Note: the PDK is modified. The flow below ran on IHP SG13G2 with a modified .lib file, in which the cells' delays, pin capacitances and power were randomly rescaled. The results are therefore not those of the original IHP SG13G2. The other PDK files (.lef, .gds, wire RC) are unchanged.

### src/rtl/adder_pkg.sv
// Shared constants, FSM encoding and delay-line payload for the adder checker.
package adder_pkg;

    localparam int unsigned DATA_W = 32;
    localparam int unsigned IDX_W  = 16;
    localparam int unsigned CNT_W  = 16;

    // Galois LFSR feedback mask and per-operand seeds
    localparam logic [DATA_W-1:0] LFSR_POLY = 32'h8020_0003;
    localparam logic [DATA_W-1:0] SEED_A    = 32'h0000_0001;
    localparam logic [DATA_W-1:0] SEED_B    = 32'h1234_ACE1;

    // Fixed corner vectors issued ahead of the pseudo-random stream
    localparam logic [DATA_W-1:0] CORNER0_A = 32'hFFFF_FFFF;
    localparam logic [DATA_W-1:0] CORNER0_B = 32'h0000_0001;
    localparam logic [DATA_W-1:0] CORNER1_A = 32'h8000_0000;
    localparam logic [DATA_W-1:0] CORNER1_B = 32'h8000_0000;

    typedef enum logic [1:0] {
        ST_IDLE  = 2'd0,
        ST_RUN   = 2'd1,
        ST_DRAIN = 2'd2,
        ST_DONE  = 2'd3
    } state_t;

    // One in-flight vector awaiting its result from the adder
    typedef struct packed {
        logic              valid;
        logic [IDX_W-1:0]  idx;
        logic [DATA_W:0]   exp;
    } dl_entry_t;

    // Reference sum with carry-out, mirroring the adder's zero extension
    function automatic logic [DATA_W:0] exp_sum(input logic [DATA_W-1:0] a,
                                                input logic [DATA_W-1:0] b);
        return {1'b0, a} + {1'b0, b};
    endfunction

endpackage

### src/rtl/adder_checker_lfsr32.sv
// 32-bit Galois LFSR with synchronous seed load and advance enable.
module lfsr32
    import adder_pkg::*;
(
    input  logic              clk,
    input  logic              rst_n,
    input  logic [DATA_W-1:0] seed,
    input  logic              load,
    input  logic              advance,
    output logic [DATA_W-1:0] q
);

    logic [DATA_W-1:0] step_c;

    // Right-shifting Galois step: feedback taps applied when the LSB falls out
    always_comb begin
        step_c = q >> 1;
        if (q[0]) begin
            step_c = step_c ^ LFSR_POLY;
        end
    end

    // State register; load takes priority over advance
    always_ff @(posedge clk or negedge rst_n) begin
        if (!rst_n) begin
            q <= '0;
        end else if (load) begin
            q <= seed;
        end else if (advance) begin
            q <= step_c;
        end
    end

endmodule

### config.mk
export PLATFORM = ihp-sg13g2
export DESIGN_NAME = lfsr32
export DESIGN_NICKNAME = d
export VERILOG_FILES = /design/src/rtl/adder_pkg.sv /design/src/rtl/adder_checker_lfsr32.sv
export SDC_FILE = /design/constraint.sdc
export NUM_CORES = 1
export LEC_CHECK = 0
export BUFFER_PORTS_ARGS = -buffer_cell sg13g2_buf_2
export CAP_MARGIN = 20
export CORE_MARGIN = 20
export CORE_UTILIZATION = 55
export DETAILED_ROUTE_END_ITERATION = 6
export GPL_TIMING_DRIVEN = 0
export LIB_FILES = /design/modified/sg13g2_stdcell_typ_1p20V_25C.lib
export PLACE_DENSITY = 0.95
export SLEW_MARGIN = 20
export SYNTH_ARGS = -nofsm -noshare
export SYNTH_HDL_FRONTEND = slang
export SYNTH_SLANG_ARGS = --single-unit
### constraint.sdc
create_clock -name clk -period 0.8 [get_ports clk]
set_input_delay 0.08 -clock clk [delete_from_list [all_inputs] [get_ports clk]]
set_output_delay 0.08 -clock clk [all_outputs]
set_load 0.02 [all_outputs]
### ihp-sg13g2_excerpts/config.mk
# From ihp-sg13g2/config.mk (excerpt)
# A value set with ?= is a default, which the design's own settings replace.
export DONT_USE_CELLS += \
sg13g2_lgcp_1 \
sg13g2_sighold \
sg13g2_slgcp_1 \
sg13g2_dfrbp_2
export MIN_ROUTING_LAYER    ?= Metal2
export MAX_ROUTING_LAYER    ?= Metal5
### ihp-sg13g2_excerpts/tech.lef
# From ihp-sg13g2/lef/sg13g2_tech.lef (excerpt)
LAYER Metal1
  TYPE ROUTING ;
  DIRECTION HORIZONTAL ;
  PITCH 0.42 ;
  WIDTH 0.16 ;
END Metal1
LAYER Metal2
  TYPE ROUTING ;
  DIRECTION VERTICAL ;
  PITCH 0.48 ;
  WIDTH 0.20 ;
END Metal2
LAYER Metal3
  TYPE ROUTING ;
  DIRECTION HORIZONTAL ;
  PITCH 0.42 ;
  WIDTH 0.20 ;
END Metal3
LAYER Metal4
  TYPE ROUTING ;
  DIRECTION VERTICAL ;
  PITCH 0.48 ;
  WIDTH 0.20 ;
END Metal4
LAYER Metal5
  TYPE ROUTING ;
  DIRECTION HORIZONTAL ;
  PITCH 0.42 ;
  WIDTH 0.20 ;
END Metal5
# From ihp-sg13g2/lef/sg13g2_stdcell.lef (excerpt)
SITE CoreSite
  CLASS CORE ;
  SIZE 0.48 BY 3.78 ;
END CoreSite
### ihp-sg13g2_excerpts/setRC.tcl
# From ihp-sg13g2/setRC.tcl (excerpt)
# kohm/um and pF/um, for estimates until the routed wires are extracted.
set_layer_rc -layer Metal2 -resistance 2.53519E-03 -capacitance 1.69121E-04
set_layer_rc -layer Metal3 -resistance 1.54329E-03 -capacitance 1.82832E-04
set_layer_rc -layer Metal4 -resistance 6.31424E-04 -capacitance 1.66454E-04
set_layer_rc -layer Metal5 -resistance 6.84051E-04 -capacitance 8.57431E-05
set_wire_rc -signal -resistance 2.07259E-03 -capacitance 1.73072E-04
set_wire_rc -clock -resistance 2.48603E-03 -capacitance 1.44812E-04
### ihp-sg13g2_excerpts/modified/cells.lib
/* modified .lib: these are not the original PDK's values */
/* Excerpt of the modified library that the flow read. Cells: for some kinds of gate, the type with
   the most instances after synthesis of run 1. It also covers part of the worst setup path after
   layout of run 1. Delay tables are given for some arcs of that path, cut to the rows and columns
   near its slews and loads. Where several tables fit an arc's edges, the slowest sets its delay;
   tables that set no delay on this path are left out. The other tables are samples, cut to their
   first index points. Other cells, attributes and tables are omitted. */
/* /design/modified/sg13g2_stdcell_typ_1p20V_25C.lib (modified) */
library (sg13g2_stdcell_typ_1p20V_25C) {
  delay_model : table_lookup;
  capacitive_load_unit (1,pf);
  leakage_power_unit : "1pW";
  time_unit : "1ns";
  voltage_unit : "1V";
  nom_voltage : 1.2;
  power_lut_template (POWER_7x7ds1) {
    variable_1 : input_transition_time;
    variable_2 : total_output_net_capacitance;
  }
  lu_table_template (TIMING_DELAY_7x7ds1) {
    variable_1 : input_net_transition;
    variable_2 : total_output_net_capacitance;
  }
  power_lut_template (passive_POWER_7x1ds1) {
    variable_1 : input_transition_time;
  }
  cell (sg13g2_a21oi_1) {
    area : 9.072;
    cell_leakage_power : 294.206;
    pin (Y) {
      direction : "output";
      function : "!((A1*A2)+B1)";
      timing () {
        related_pin : "B1";
        timing_sense : negative_unate;
        timing_type : combinational;
        when : "(A1 * !A2)";
        cell_rise (TIMING_DELAY_7x7ds1) {
          index_1 ("0.0186, 0.0966");
          index_2 ("0.001, 0.0234");
          values ( \
            "0.0269936, 0.108508", \
            "0.0435993, 0.130003" \
          );
        }
      }
      internal_power () {
        related_pin : "B1";
        rise_power (POWER_7x7ds1) {
          index_1 ("0.0186, 0.0966");
          index_2 ("0.001, 0.0234");
          values ( \
            "0.0020284, 0.00243311", \
            "0.00197463, 0.00220801" \
          );
        }
      }
    }
    pin (A1) {
      direction : "input";
      capacitance : 0.00349615;
    }
    pin (A2) {
      direction : "input";
      capacitance : 0.00353741;
    }
    pin (B1) {
      direction : "input";
      capacitance : 0.00333882;
    }
  }
  cell (sg13g2_buf_1) {
    area : 7.2576;
    pin (X) {
      direction : "output";
      function : "A";
      timing () {
        related_pin : "A";
        timing_sense : positive_unate;
        timing_type : combinational;
        cell_rise (TIMING_DELAY_7x7ds1) {
          index_1 ("0.0186, 0.0966");
          index_2 ("0.039, 0.0648, 0.108");
          values ( \
            "0.125524, 0.182347, 0.277266", \
            "0.152371, 0.209105, 0.304169" \
          );
        }
      }
    }
    pin (A) {
      direction : "input";
      capacitance : 0.00294241;
    }
  }
  cell (sg13g2_buf_16) {
    area : 45.36;
    cell_leakage_power : 1773.3;
    pin (X) {
      direction : "output";
      function : "A";
      timing () {
        related_pin : "A";
        timing_sense : positive_unate;
        timing_type : combinational;
        cell_rise (TIMING_DELAY_7x7ds1) {
          index_1 ("0.0186, 0.0966, 0.174, 0.3294, 0.6408");
          index_2 ("0.001, 0.3744");
          values ( \
            "0.044216, 0.102654", \
            "0.0739519, 0.133333", \
            "0.0932405, 0.154214", \
            "0.12129, 0.185627", \
            "0.159841, 0.232262" \
          );
        }
      }
    }
    pin (A) {
      direction : "input";
      capacitance : 0.0221649;
    }
  }
  cell (sg13g2_dfrbpq_1) {
    area : 48.9888;
    cell_leakage_power : 1281.4;
    pin (Q) {
      direction : "output";
      function : "IQ";
      timing () {
        related_pin : "CLK";
        timing_sense : non_unate;
        timing_type : rising_edge;
        cell_rise (TIMING_DELAY_7x7ds1) {
          index_1 ("0.0186, 0.0966");
          index_2 ("0.001, 0.0234");
          values ( \
            "0.0937872, 0.132934", \
            "0.11633, 0.155821" \
          );
        }
      }
    }
    pin (CLK) {
      direction : "input";
      capacitance : 0.00296356;
      internal_power () {
        rise_power (passive_POWER_7x1ds1) {
          index_1 ("0.0186, 0.0966");
          values ( \
            "0.00994212, 0.00959445" \
          );
        }
      }
    }
    pin (D) {
      direction : "input";
      capacitance : 0.00151899;
    }
    pin (RESET_B) {
      direction : "input";
      capacitance : 0.00544273;
    }
    ff (IQ,IQN) {
      clear : "RESET_B'";
      clocked_on : "CLK";
      next_state : "D";
    }
  }
  cell (sg13g2_mux2_1) {
    area : 18.144;
    cell_leakage_power : 541.946;
    pin (X) {
      direction : "output";
      function : "(!S*A0)+(S*A1)";
      timing () {
        related_pin : "A0";
        timing_sense : positive_unate;
        timing_type : combinational;
        cell_rise (TIMING_DELAY_7x7ds1) {
          index_1 ("0.0186, 0.0966");
          index_2 ("0.001, 0.0234, 0.039");
          values ( \
            "0.0482127, 0.0913093, 0.118398", \
            "0.0698852, 0.113185, 0.140333" \
          );
        }
      }
    }
    pin (A0) {
      direction : "input";
      capacitance : 0.00283616;
    }
    pin (A1) {
      direction : "input";
      capacitance : 0.0029423;
    }
    pin (S) {
      direction : "input";
      capacitance : 0.00515132;
    }
  }
  cell (sg13g2_nand2_1) {
    area : 7.2576;
    cell_leakage_power : 204.739;
    pin (Y) {
      direction : "output";
      function : "!(A*B)";
      timing () {
        related_pin : "A";
        timing_sense : negative_unate;
        timing_type : combinational;
        cell_rise (TIMING_DELAY_7x7ds1) {
          index_1 ("0.0186, 0.0966");
          index_2 ("0.001, 0.0234");
          values ( \
            "0.016357, 0.0625394", \
            "0.031468, 0.0932494" \
          );
        }
      }
    }
    pin (A) {
      direction : "input";
      capacitance : 0.00334768;
    }
    pin (B) {
      direction : "input";
      capacitance : 0.00345462;
    }
  }
  cell (sg13g2_nor2b_2) {
    area : 12.7008;
    cell_leakage_power : 400.827;
    pin (Y) {
      direction : "output";
      function : "!(A+!B_N)";
      timing () {
        related_pin : "A";
        timing_sense : negative_unate;
        timing_type : combinational;
        cell_fall (TIMING_DELAY_7x7ds1) {
          index_1 ("0.0966, 0.174, 0.3294");
          index_2 ("0.001, 0.0468");
          values ( \
            "0.0365448, 0.113843", \
            "0.0459618, 0.146154", \
            "0.0575391, 0.194602" \
          );
        }
      }
      internal_power () {
        related_pin : "B_N";
        rise_power (POWER_7x7ds1) {
          index_1 ("0.0186, 0.0966, 0.174");
          index_2 ("0.001, 0.0468");
          values ( \
            "0.00926617, 0.00979351", \
            "0.00911495, 0.00962304", \
            "0.00904947, 0.0095668" \
          );
        }
      }
    }
    pin (A) {
      direction : "input";
      capacitance : 0.00499105;
    }
    pin (B_N) {
      direction : "input";
      capacitance : 0.00235881;
    }
  }
  cell (sg13g2_o21ai_1) {
    area : 9.072;
    cell_leakage_power : 301.403;
    pin (Y) {
      direction : "output";
      function : "!((A1+A2)*B1)";
      timing () {
        related_pin : "A2";
        timing_sense : negative_unate;
        timing_type : combinational;
        cell_fall (TIMING_DELAY_7x7ds1) {
          index_1 ("0.0186, 0.0966");
          index_2 ("0.001, 0.0234, 0.039");
          values ( \
            "0.0243799, 0.0828773, 0.122673", \
            "0.0387907, 0.104619, 0.144929" \
          );
        }
      }
    }
    pin (A1) {
      direction : "input";
      capacitance : 0.00313554;
    }
    pin (A2) {
      direction : "input";
      capacitance : 0.00310676;
    }
    pin (B1) {
      direction : "input";
      capacitance : 0.00298496;
    }
  }
  cell (sg13g2_xnor2_1) {
    area : 14.5152;
    cell_leakage_power : 385.639;
    pin (Y) {
      direction : "output";
      function : "!(A^B)";
      timing () {
        related_pin : "A";
        timing_sense : non_unate;
        timing_type : combinational;
        cell_rise (TIMING_DELAY_7x7ds1) {
          index_1 ("0.0186, 0.0966, 0.174");
          index_2 ("0.001, 0.0234, 0.039");
          values ( \
            "0.0451488, 0.154724, 0.229368", \
            "0.0680084, 0.181424, 0.25637", \
            "0.0822092, 0.204485, 0.280078" \
          );
        }
      }
    }
    pin (A) {
      direction : "input";
      capacitance : 0.00505961;
    }
    pin (B) {
      direction : "input";
      capacitance : 0.00457948;
    }
  }
}
# results with the modified .lib
Use of the excerpt's cells after synthesis of run 1
{"lib_cell": "dfrbpq_1", "n": 32, "area_um2": 1567.6}
{"lib_cell": "a21oi_1", "n": 31, "area_um2": 281.2}
{"lib_cell": "o21ai_1", "n": 30, "area_um2": 272.2}
{"lib_cell": "nand2_1", "n": 30, "area_um2": 217.7}
{"lib_cell": "nor2b_2", "n": 29, "area_um2": 368.3}
{"lib_cell": "buf_16", "n": 4, "area_um2": 181.4}
{"lib_cell": "mux2_1", "n": 2, "area_um2": 36.3}
{"lib_cell": "xnor2_1", "n": 2, "area_um2": 29.0}
{"lib_cell": "types not in the excerpt (6)", "n": 14, "area_um2": 196.0}
{"lib_cell": "all cells", "n": 174, "area_um2": 3149.8}

Worst setup path after layout of run 1, arc by arc
Loads are pin plus wire capacitance. Wire resistance can move a delay away from a plain table lookup.
{"block": "layout_path_start", "kind": "input-to-reg", "input_arrival_ns": 0.0800}
{"lib_cell": "buf_16", "pins": "A to X", "edges": "rise to rise", "wire_delay_in_ns": 0.0002, "input_transition_ns": 0.0004, "fanout": 2, "load_pF": 0.0269, "arc_delay_ns": 0.0413}
{"lib_cell": "buf_1", "pins": "A to X", "edges": "rise to rise", "wire_delay_in_ns": 0.0000, "input_transition_ns": 0.0155, "fanout": 8, "load_pF": 0.1058, "arc_delay_ns": 0.2706}
{"lib_cell": "buf_16", "pins": "A to X", "edges": "rise to rise", "wire_delay_in_ns": 0.0012, "input_transition_ns": 0.3414, "fanout": 3, "load_pF": 0.0198, "arc_delay_ns": 0.1260}
{"lib_cell": "buf_1", "pins": "A to X", "edges": "rise to rise", "wire_delay_in_ns": 0.0002, "input_transition_ns": 0.0272, "fanout": 8, "load_pF": 0.0520, "arc_delay_ns": 0.1568}
{"lib_cell": "nor2b_2", "pins": "A to Y", "edges": "rise to fall", "wire_delay_in_ns": 0.0000, "input_transition_ns": 0.1707, "fanout": 1, "load_pF": 0.0044, "arc_delay_ns": 0.0529}
{"lib_cell": "a21oi_1", "pins": "B1 to Y", "edges": "fall to rise", "wire_delay_in_ns": 0.0000, "input_transition_ns": 0.0371, "fanout": 1, "load_pF": 0.0046, "arc_delay_ns": 0.0441}
{"lib_cell": "o21ai_1", "pins": "A2 to Y", "edges": "rise to fall", "wire_delay_in_ns": 0.0000, "input_transition_ns": 0.0429, "fanout": 1, "load_pF": 0.0056, "arc_delay_ns": 0.0413}
{"block": "layout_capture", "t_arrival_ns": 0.8150, "required_ns": 0.9090, "slack_ns": 0.0940}

# results with the modified .lib
==> qor.yml, run 1 <==
run_status:
  status: "finished clean"
drt:
  first_iter_violations: 91
  vias: 1494
  drcViolationCount: 0
  dr.pass1.iters: 4
  wl_per_cell_microns: 25.5
  vias_per_cell: 5.47
  drt_wl_total_mm: 6.97
  ant_nets: 0
job:
  maxCapViolations: 0
timing:
  max_slew.worst_pin.slew_ns: 0.341
  slew_violations: 0
  layout_setup_ws_ns: 0.0940
  rsz0062_at_grt: "no"
  drv_fanout: 0
  slew_headroom: 0.864
  finalCritPeriodShare: 0.882
  finalSetupTns_ns: 0
  hold_viol_final: 0
  period_minus_slack_ns: 0.706
  final-setup-viol-count: 0
  whs_ns: 0.00949
  fin_skew_ns: 0.00249
  fmax_mhz: 1420
yosys:
  synth_common_cells: "32 x dfrbpq_1, 31 x a21oi_1, 30 x nand2_1, 30 x o21ai_1, 29 x nor2b_2"
  netlist.area_leader.share: 0.498
  synth.area.top_cells: "dfrbpq_1 50%, nor2b_2 12%, a21oi_1 8.9%"
  synth_nets: 210
  ys_types: 14
  synthMostInstantiatedCell: "dfrbpq_1"
  yosys_warnings: 1
  syn_area_per_cell_sq_um: 18.1
  ys_seq_elements: 32
  synth_ff_type: "dfrbpq_1"
  synth_top_area_cell: "dfrbpq_1"
  ys_seq_area_frac: 0.498
  netlist_instances: 174
  netlist_area_sq_um: 3150
cts:
  clock_sinks: 32
  clk_latency_ns: 0.18
  post-cts-setup-buffers: 0
  cts_tree: "done"
  htreeDepth: 3
  cts_buffer_depth: 2
  clk_pin_slew_ns: 0.03
  numCtsBuffers: 9
  cts_root_buf: "buf_4"
grt:
  grt_pass1_vias: 1530
  grt_overflow: 0
  top_usage_layer: "Metal2"
  grt_pass1_wl_mm: 10.6
  metal3_usage: 0.102
  grtUsageTotal: 0.0741
  antenna_found_initial: 0
  grt_max_degree: 11
  grtUsagemetal4: 0
  use_metal2: 0.208
cells_and_area:
  nets: 311
  multiInputGateArea_sq_um: 1240
  largest_reg_flops: 32
  fin_cells: 273
  area_growth_pct: 30.6
  drive_gt1_frac: 0.432
  seqCellArea_sq_um: 1570
  top_regs: "q: 32 flops"
  fillers: 239
  post-route-util: 0.760
  insertedDiodeCount: 0
  regMostFlops: "q"
worst_setup_path:
  worstSetupStartpoint: "advance"
  cp_num_cells: 7
  r2r_slack_ns: 0.36
  cp_top_family: "buffers and inverters"
  crit_required_ns: 0.91
  rr_startpoint: "q[0]"
  critPathMaxFanout: 8
  worstPathArrival_ns: 0.81
  crit_chain: "buf_16, buf_1, buf_16, buf_1, nor2b_2, a21oi_1, o21ai_1"
  endpoint: "q[20]"
  cpPeakStageDelay_ns: 0.27
  critPathSlowestCell: "buf_1"
  crit_buf_inv: 4
  crit_type: "in -> reg"
  reg2reg_to: "q[21]"
  worst_setup_path_end_kind: "register"
  r2r_cells: 3
  startpoint_type: "input port"
placed_design:
  pre_cts_ws_ns: -0.0896
  gp_congestion: 0.532
  place_inst: 256
  hpwlAfterDp_mm: 5.52
  io_buffers: 65
pwr:
  ir_drop_mv: 11.8
  p_leak_nw: 194
  p_per_area_nw_per_um2: 932
floorplanning:
  row_count: 19
  core_region_area_sq_um: 5410
  taps: 0
  die_w_microns: 116
  start_util: 0.582
  die_h_microns: 116
  dieArea_sq_um: 13400
  num_io_pins: 68
hold_path:
  hold_path.class: "in -> reg"
## power breakdown
part / internal, mW / switching (mW)
Combinational: 0.429 / 0.347
Sequential: 2.10 / 0.0837
Clock: 0.498 / 0.383
## cells by family (layout without fill, tap and decap cells)
family / Yosys count / after routing / share of synthesized area
xor+xnor: 3 / 3 / 0.0138
simple gates: 62 / 62 / 0.194
mux: 2 / 2 / 0.0115
compound gates: 61 / 61 / 0.176
flops: 32 / 32 / 0.498
buf+inv: 14 / 113 / 0.107
## worst min-delay path by stage
stage | start | endpoint | slack [ns] | depth (start not counted)
floorplan | rst_n | q[0] | 0.14 | 0
global placement | seed[29] | q[29] | 0.19 | 3
detailed placement | seed[29] | q[29] | 0.19 | 3
CTS | seed[29] | q[29] | 0.001 | 3
global route | seed[15] | q[15] | 0.0007 | 3
finish | seed[7] | q[7] | 0.009 | 3
## tightest hold or removal path: stages
cell and delay [ns]:
buf_2 0.04, nand2_1 0.02, o21ai_1 0.02
## cell usage in the layout, fill, tap and decap left out, types with 3 or more instances in the layout
cell	Yosys	routed
a21oi_1	31	31
buf_1	0	18
buf_16	4	4
buf_2	3	68
buf_4	4	13
buf_8	3	3
dfrbpq_1	32	32
dlygate4sd3_1	0	7
nand2_1	30	30
nor2b_2	29	29
o21ai_1	30	30
## through the flow
step | cell area, sq um | total power [mW]
after global routing | 4120 | 3.99
after global placement | 3740 | 2.90
after floorplan | 3150 | 2.62
final | 4120 | 3.84
after detailed placement | 3860 | 2.95
after CTS | 3990 | 3.83
## metal layers
layer | vias up | share of wire | routed length (microns)
Metal2 | 650 | 0.58 | 4020
Metal4 | 0 | 0.028 | 195
Metal3 | 31 | 0.40 | 2760
Metal5 | - | 0 | 0
Metal1 | 813 | - | -
## layout make-up
cell class              instances  area share
flip-flops and latches         32       0.381
multi-input cells             128       0.302
repair buffers                 90       0.203
plain buffers                  14      0.0820
clock buffers                   9      0.0317
## timing repair
action,4_1_cts,5_1_grt
hold buffers,0,7
hold endpoints to repair,0,7
gates resized for setup,0,0
Note: power is estimated with default switching activity, not from simulation.
==> run 2, diff against run 1 <==
--- a/config.mk
+++ b/config.mk
@@ -12,7 +12,7 @@
 export DETAILED_ROUTE_END_ITERATION = 6
 export GPL_TIMING_DRIVEN = 0
 export LIB_FILES = /design/modified/sg13g2_stdcell_typ_1p20V_25C.lib
-export PLACE_DENSITY = 0.95
+export PLACE_DENSITY = 0.84
 export SLEW_MARGIN = 20
 export SYNTH_ARGS = -nofsm -noshare
 export SYNTH_HDL_FRONTEND = slang
# results with the modified .lib
==> qor.yml, run 2 (synthesized netlist as in run 1, its figures left out) <==
timing:
  fmax_mhz: 1340  # was 1420 MHz
  rsz0062_at_grt: "no"  # unchanged
  final-setup-viol-count: 0  # unchanged
  max_slew.worst_pin.slew_ns: 0.376  # was 0.341 ns
  finalSetupTns_ns: 0  # unchanged
  drv_fanout: 0  # unchanged
  fin_skew_ns: 0.00101  # was 0.00249 ns
  slew_violations: 0  # unchanged
  hold_viol_final: 0  # unchanged
  period_minus_slack_ns: 0.744  # was 0.706 ns
  finalCritPeriodShare: 0.930  # was 0.882
  slew_headroom: 0.850  # was 0.864
floorplanning:
  core_region_area_sq_um: 5410  # unchanged
  taps: 0  # unchanged
  die_w_microns: 116  # unchanged
  die_h_microns: 116  # unchanged
  dieArea_sq_um: 13400  # unchanged
  start_util: 0.582  # unchanged
  row_count: 19  # unchanged
  num_io_pins: 68  # unchanged
cts:
  clk_pin_slew_ns: 0.03  # about the same
  post-cts-setup-buffers: 0  # unchanged
  holdBufCountCts: 0  # unchanged
  cts_root_buf: "buf_4"  # unchanged
  numCtsBuffers: 9  # unchanged
  htreeDepth: 3  # unchanged
  cts_tree: "done"  # unchanged
  post_cts_resized: 0  # unchanged
  cts_buffer_depth: 2  # unchanged
  clk_latency_ns: 0.17  # was 0.18 ns
  clock_sinks: 32  # unchanged
drt:
  wl_per_cell_microns: 25.2  # was 25.5 microns
  drcViolationCount: 0  # unchanged
  drt_wl_total_mm: 6.86  # was 6.97 mm
  vias: 1500  # was 1494
  dr.pass1.iters: 4  # unchanged
  first_iter_violations: 100  # was 91
  ant_nets: 0  # unchanged
  vias_per_cell: 5.51  # was 5.47
worst_setup_path:
  startpoint_type: "input port"  # unchanged
  crit_chain: "buf_16, buf_1, buf_16, buf_1, nor2b_2, a21oi_1, o21ai_1"  # unchanged
  worst_setup_path_end_kind: "register"  # unchanged
  critPathSlowestCell: "buf_1"  # unchanged
  worstPathArrival_ns: 0.85  # was 0.81 ns
  cpPeakStageDelay_ns: 0.29  # was 0.27 ns
  crit_type: "in -> reg"  # unchanged
  crit_required_ns: 0.90  # was 0.91 ns
  critPathMaxFanout: 8  # unchanged
  r2r_slack_ns: 0.38  # was 0.36 ns
  r2r_cells: 3  # unchanged
grt:
  grt_overflow: 0  # unchanged
  grt_pass1_vias: 1506  # was 1530
  antenna_found_initial: 0  # unchanged
  grt_max_degree: 9  # was 11
  grt_pass1_wl_mm: 10.5  # was 10.6 mm
  grtUsageTotal: 0.0718  # was 0.0741
placed_design:
  io_buffers: 65  # unchanged
  gp_congestion: 0.530  # was 0.532
  hpwlAfterDp_mm: 5.46  # was 5.52 mm
cells_and_area:
  area_growth_pct: 30.1  # was 30.6%
  insertedDiodeCount: 0  # unchanged
  drive_gt1_frac: 0.434  # was 0.432
  post-route-util: 0.757  # was 0.760
  largest_reg_flops: 32  # unchanged
  regMostFlops: "q"  # unchanged
  top_regs: "q: 32 flops"  # unchanged
  mostFrequentLayoutCells: "68 x buf_2, 32 x dfrbpq_1, 31 x a21oi_1"  # unchanged
  layout_commonest_cell: "buf_2"  # unchanged
  nets: 310  # was 311
run_status:
  status: "finished clean"  # unchanged
pwr:
  p_per_area_nw_per_um2: 933  # was 932 nW/um^2
  p_leak_nw: 196  # was 194 nW
  ir_drop_mv: 8.57  # was 11.8 mV
  totalPowerFinal_mw: 3.83  # was 3.84 mW
job:
  maxCapViolations: 0  # unchanged
hold_path:
  hold_path.class: "in -> reg"  # unchanged
  hold_depth: 3  # unchanged
-- run 2: cell types whose count changed in the layout (fill, tap and decap cells not counted), sizes merged --
cell | before | now
dlygate4sd3 | 7 | 6
-- run 2: worst paths after layout --
kind                               start  endpoint
max in group asynchronous          rst_n     q[13]
worst min register to register      q[4]      q[3]
min in group asynchronous          rst_n     q[22]
worst max-delay path             advance     q[27]
worst max register to register      q[0]      q[1]
worst min-delay path            seed[29]     q[29]
-- run 2: critical path, delay by kind of cell --
kind | cells | cell delay [ns]
and+or+nand+nor | 1 | 0.05
buffers and inverters | 4 | 0.62
AOI/OAI and AO/OA | 2 | 0.08
-- run 2: where the power goes --
| part | internal, mW | switching (mW) |
|---|---|---|
| clock network | 0.498 | 0.382 |
| registers | 2.10 | 0.0859 |
| logic | 0.426 | 0.337 |
-- run 2: stage by stage --
stage	hold WS, ns	cells	setup slack, ns	area [sq um]
finish	0.0152	272	0.0558	4100
global route	0.000442	272	0.0137	4100
CTS	0.00370	266	0.0541	4000
detailed placement	0.190	257	-0.132	3870
global placement	0.188	239	0.272	3740
floorplan	0.138	174	0.381	3150
-- run 2: cell type report --
type,count,area (sq um)
fill,242,1310
multi-input combinational,128,1240
buffer,14,337
timing repair buffer,89,818
clock buffer,9,131
sequential,32,1570
-- run 2: layer usage --
layer / up-vias / track usage / wire length, microns
Metal1: 811 / - / -
Metal2: 666 / 0.191 / 3730
Metal3: 23 / 0.107 / 2970
Metal4: 0 / 0 / 156
Metal5: - / 0 / 0
==> run 3, diff against run 2 <==
--- a/config.mk
+++ b/config.mk
@@ -13,6 +13,7 @@
 export GPL_TIMING_DRIVEN = 0
 export LIB_FILES = /design/modified/sg13g2_stdcell_typ_1p20V_25C.lib
 export PLACE_DENSITY = 0.84
+export REMOVE_ABC_BUFFERS = 1
 export SLEW_MARGIN = 20
 export SYNTH_ARGS = -nofsm -noshare
 export SYNTH_HDL_FRONTEND = slang
# results with the modified .lib
==> qor.yml, run 3 (synthesized netlist as in run 1, its figures left out) <==
run_status:
  status: "finished clean"  # unchanged
cts:
  cts_root_buf: "buf_4"  # unchanged
  clock_sinks: 32  # unchanged
  post-cts-setup-buffers: 0  # unchanged
  clk_latency_ns: 0.17  # about the same
  holdBufCountCts: 0  # unchanged
  cts_tree: "done"  # unchanged
  numCtsBuffers: 9  # unchanged
  cts_buffer_depth: 2  # unchanged
  clk_pin_slew_ns: 0.03  # about the same
  post_cts_resized: 0  # unchanged
  htreeDepth: 3  # unchanged
hold_path:
  hold_depth: 3  # unchanged
  whs_endpoint: "q[29]"  # unchanged
  min_from: "seed[29]"  # unchanged
  hold_path.class: "in -> reg"  # unchanged
worst_setup_path:
  cp_top_family: "buffers and inverters"  # unchanged
  r2r_cells: 3  # unchanged
  rr_startpoint: "q[0]"  # unchanged
  crit_buf_inv: 5  # was 4
  crit_chain: "buf_2, buf_1, buf_1, buf_1, buf_1, nor2b_2, a21oi_1, o21ai_1"  # was buf_16, buf_1, buf_16, buf_1, nor2b_2, a21oi_1, o21ai_1
  cpPeakStageDelay_ns: 0.18  # was 0.29 ns
  critPathSlowestCell: "buf_1"  # unchanged
  worst_setup_path_end_kind: "register"  # unchanged
  critPathMaxFanout: 8  # unchanged
  reg2reg_to: "q[1]"  # unchanged
  r2r_slack_ns: 0.38  # about the same
  crit_required_ns: 0.90  # about the same
  critPathMostFrequentCell: "buf_1"
  worstPathArrival_ns: 0.82  # was 0.85 ns
  crit_type: "in -> reg"  # unchanged
  startpoint_type: "input port"  # unchanged
timing:
  finalCritPeriodShare: 0.900  # was 0.930
  final-setup-viol-count: 0  # unchanged
  whs_ns: 0.0134  # was 0.0152 ns
  rsz0062_at_grt: "no"  # unchanged
  hold_viol_final: 0  # unchanged
  slew_headroom: 0.923  # was 0.850
  finalSetupTns_ns: 0  # unchanged
  max_slew.worst_pin.slew_ns: 0.194  # was 0.376 ns
  fin_skew_ns: 0.00259  # was 0.00101 ns
  period_minus_slack_ns: 0.720  # was 0.744 ns
  slew_violations: 0  # unchanged
  drv_fanout: 0  # unchanged
  fmax_mhz: 1390  # was 1340 MHz
cells_and_area:
  area_growth_pct: 18.7  # was 30.1%
  nets: 300  # was 310
  largest_reg_flops: 32  # unchanged
  top_regs: "q: 32 flops"  # unchanged
  layout_commonest_cell: "buf_2"  # unchanged
  mostFrequentLayoutCells: "67 x buf_2, 32 x dfrbpq_1, 31 x a21oi_1"  # was 68 x buf_2, 32 x dfrbpq_1, 31 x a21oi_1
  drive_gt1_frac: 0.405  # was 0.434
  post-route-util: 0.691  # was 0.757
  insertedDiodeCount: 0  # unchanged
  design_area_sq_um: 3740  # was 4100 sq um
  regMostFlops: "q"  # unchanged
drt:
  drt_wl_total_mm: 6.26  # was 6.86 mm
  drcViolationCount: 0  # unchanged
  dr.pass1.iters: 4  # unchanged
  vias_per_cell: 5.38  # was 5.51
  wl_per_cell_microns: 23.9  # was 25.2 microns
  ant_nets: 0  # unchanged
  first_iter_violations: 71  # was 100
  vias: 1410  # was 1500
placed_design:
  gp_congestion: 0.580  # was 0.530
  io_buffers: 67  # was 65
  placed_cell_area_sq_um: 3610  # was 3870 sq um
  hpwlAfterDp_mm: 5.18  # was 5.46 mm
pwr:
  p_per_area_nw_per_um2: 994  # was 933 nW/um^2
  ir_drop_mv: 7.49  # was 8.57 mV
  p_leak_nw: 211  # was 196 nW
floorplanning:
  row_count: 19  # unchanged
  taps: 0  # unchanged
  num_io_pins: 68  # unchanged
  die_h_microns: 116  # unchanged
  die_w_microns: 116  # unchanged
  start_util: 0.582  # unchanged
  dieArea_sq_um: 13400  # unchanged
  core_region_area_sq_um: 5410  # unchanged
grt:
  grt_overflow: 0  # unchanged
  antenna_found_initial: 0  # unchanged
  grt_max_degree: 9  # unchanged
  grtUsageTotal: 0.0660  # was 0.0718
  grt_pass1_wl_mm: 9.71  # was 10.5 mm
  grt_pass1_vias: 1450  # was 1506
job:
  maxCapViolations: 0  # unchanged
run 3: cell types whose count changed in the layout (fill, tap and decap cells not counted):
cell	before	now
buf_4	13	9
buf_1	18	26
dlygate4sd3_1	6	0
buf_2	68	67
buf_16	4	0
buf_8	3	0
run 3: final cells by class:
cell class	instances	area, sq um
Fill cell	277	1670
Sequential cell	32	1570
Multi-Input combinational cell	128	1240
Timing Repair Buffer	93	797
Clock buffer	9	131
run 3: tightest hold or removal path, delay by kind of cell:
family          cells  cell delay (ns)
simple gates        1             0.02
compound gates      1             0.02
buf+inv             1             0.04
run 3: report_power, final:
| group | total [mW] | switching (mW) | internal (mW) |
|---|---|---|---|
| Clock | 0.876 | 0.378 | 0.498 |
| Sequential | 2.18 | 0.0833 | 2.10 |
| Combinational | 0.663 | 0.324 | 0.339 |
run 3: worst max path at each step:
stage	to	depth (start not counted)	startpoint	slack, ns
floorplan	q[1]	3	q[0]	0.38
global placement	q[0]	4	advance	-0.002
detailed placement	q[8]	8	advance	-0.1
CTS	q[8]	8	advance	0.09
global route	q[8]	8	advance	0.04
finish	q[8]	8	advance	0.08
run 3: routing by layer:
layer | track usage | vias up | wire length, microns
Metal3 | 0.107 | 10 | 2930
Metal5 | 0 | - | 0
Metal4 | 0 | 0 | 24
Metal2 | 0.165 | 610 | 3300
Metal1 | - | 790 | -
run 3: metrics by stage:
stage               total power [mW]  cells  setup slack, ns
floorplan                       2.49    160            0.381
global placement                2.81    227         -0.00151
detailed placement              2.86    253          -0.0959
CTS                             3.75    262           0.0895
global route                    3.87    262           0.0405
finish                          3.72    262           0.0798
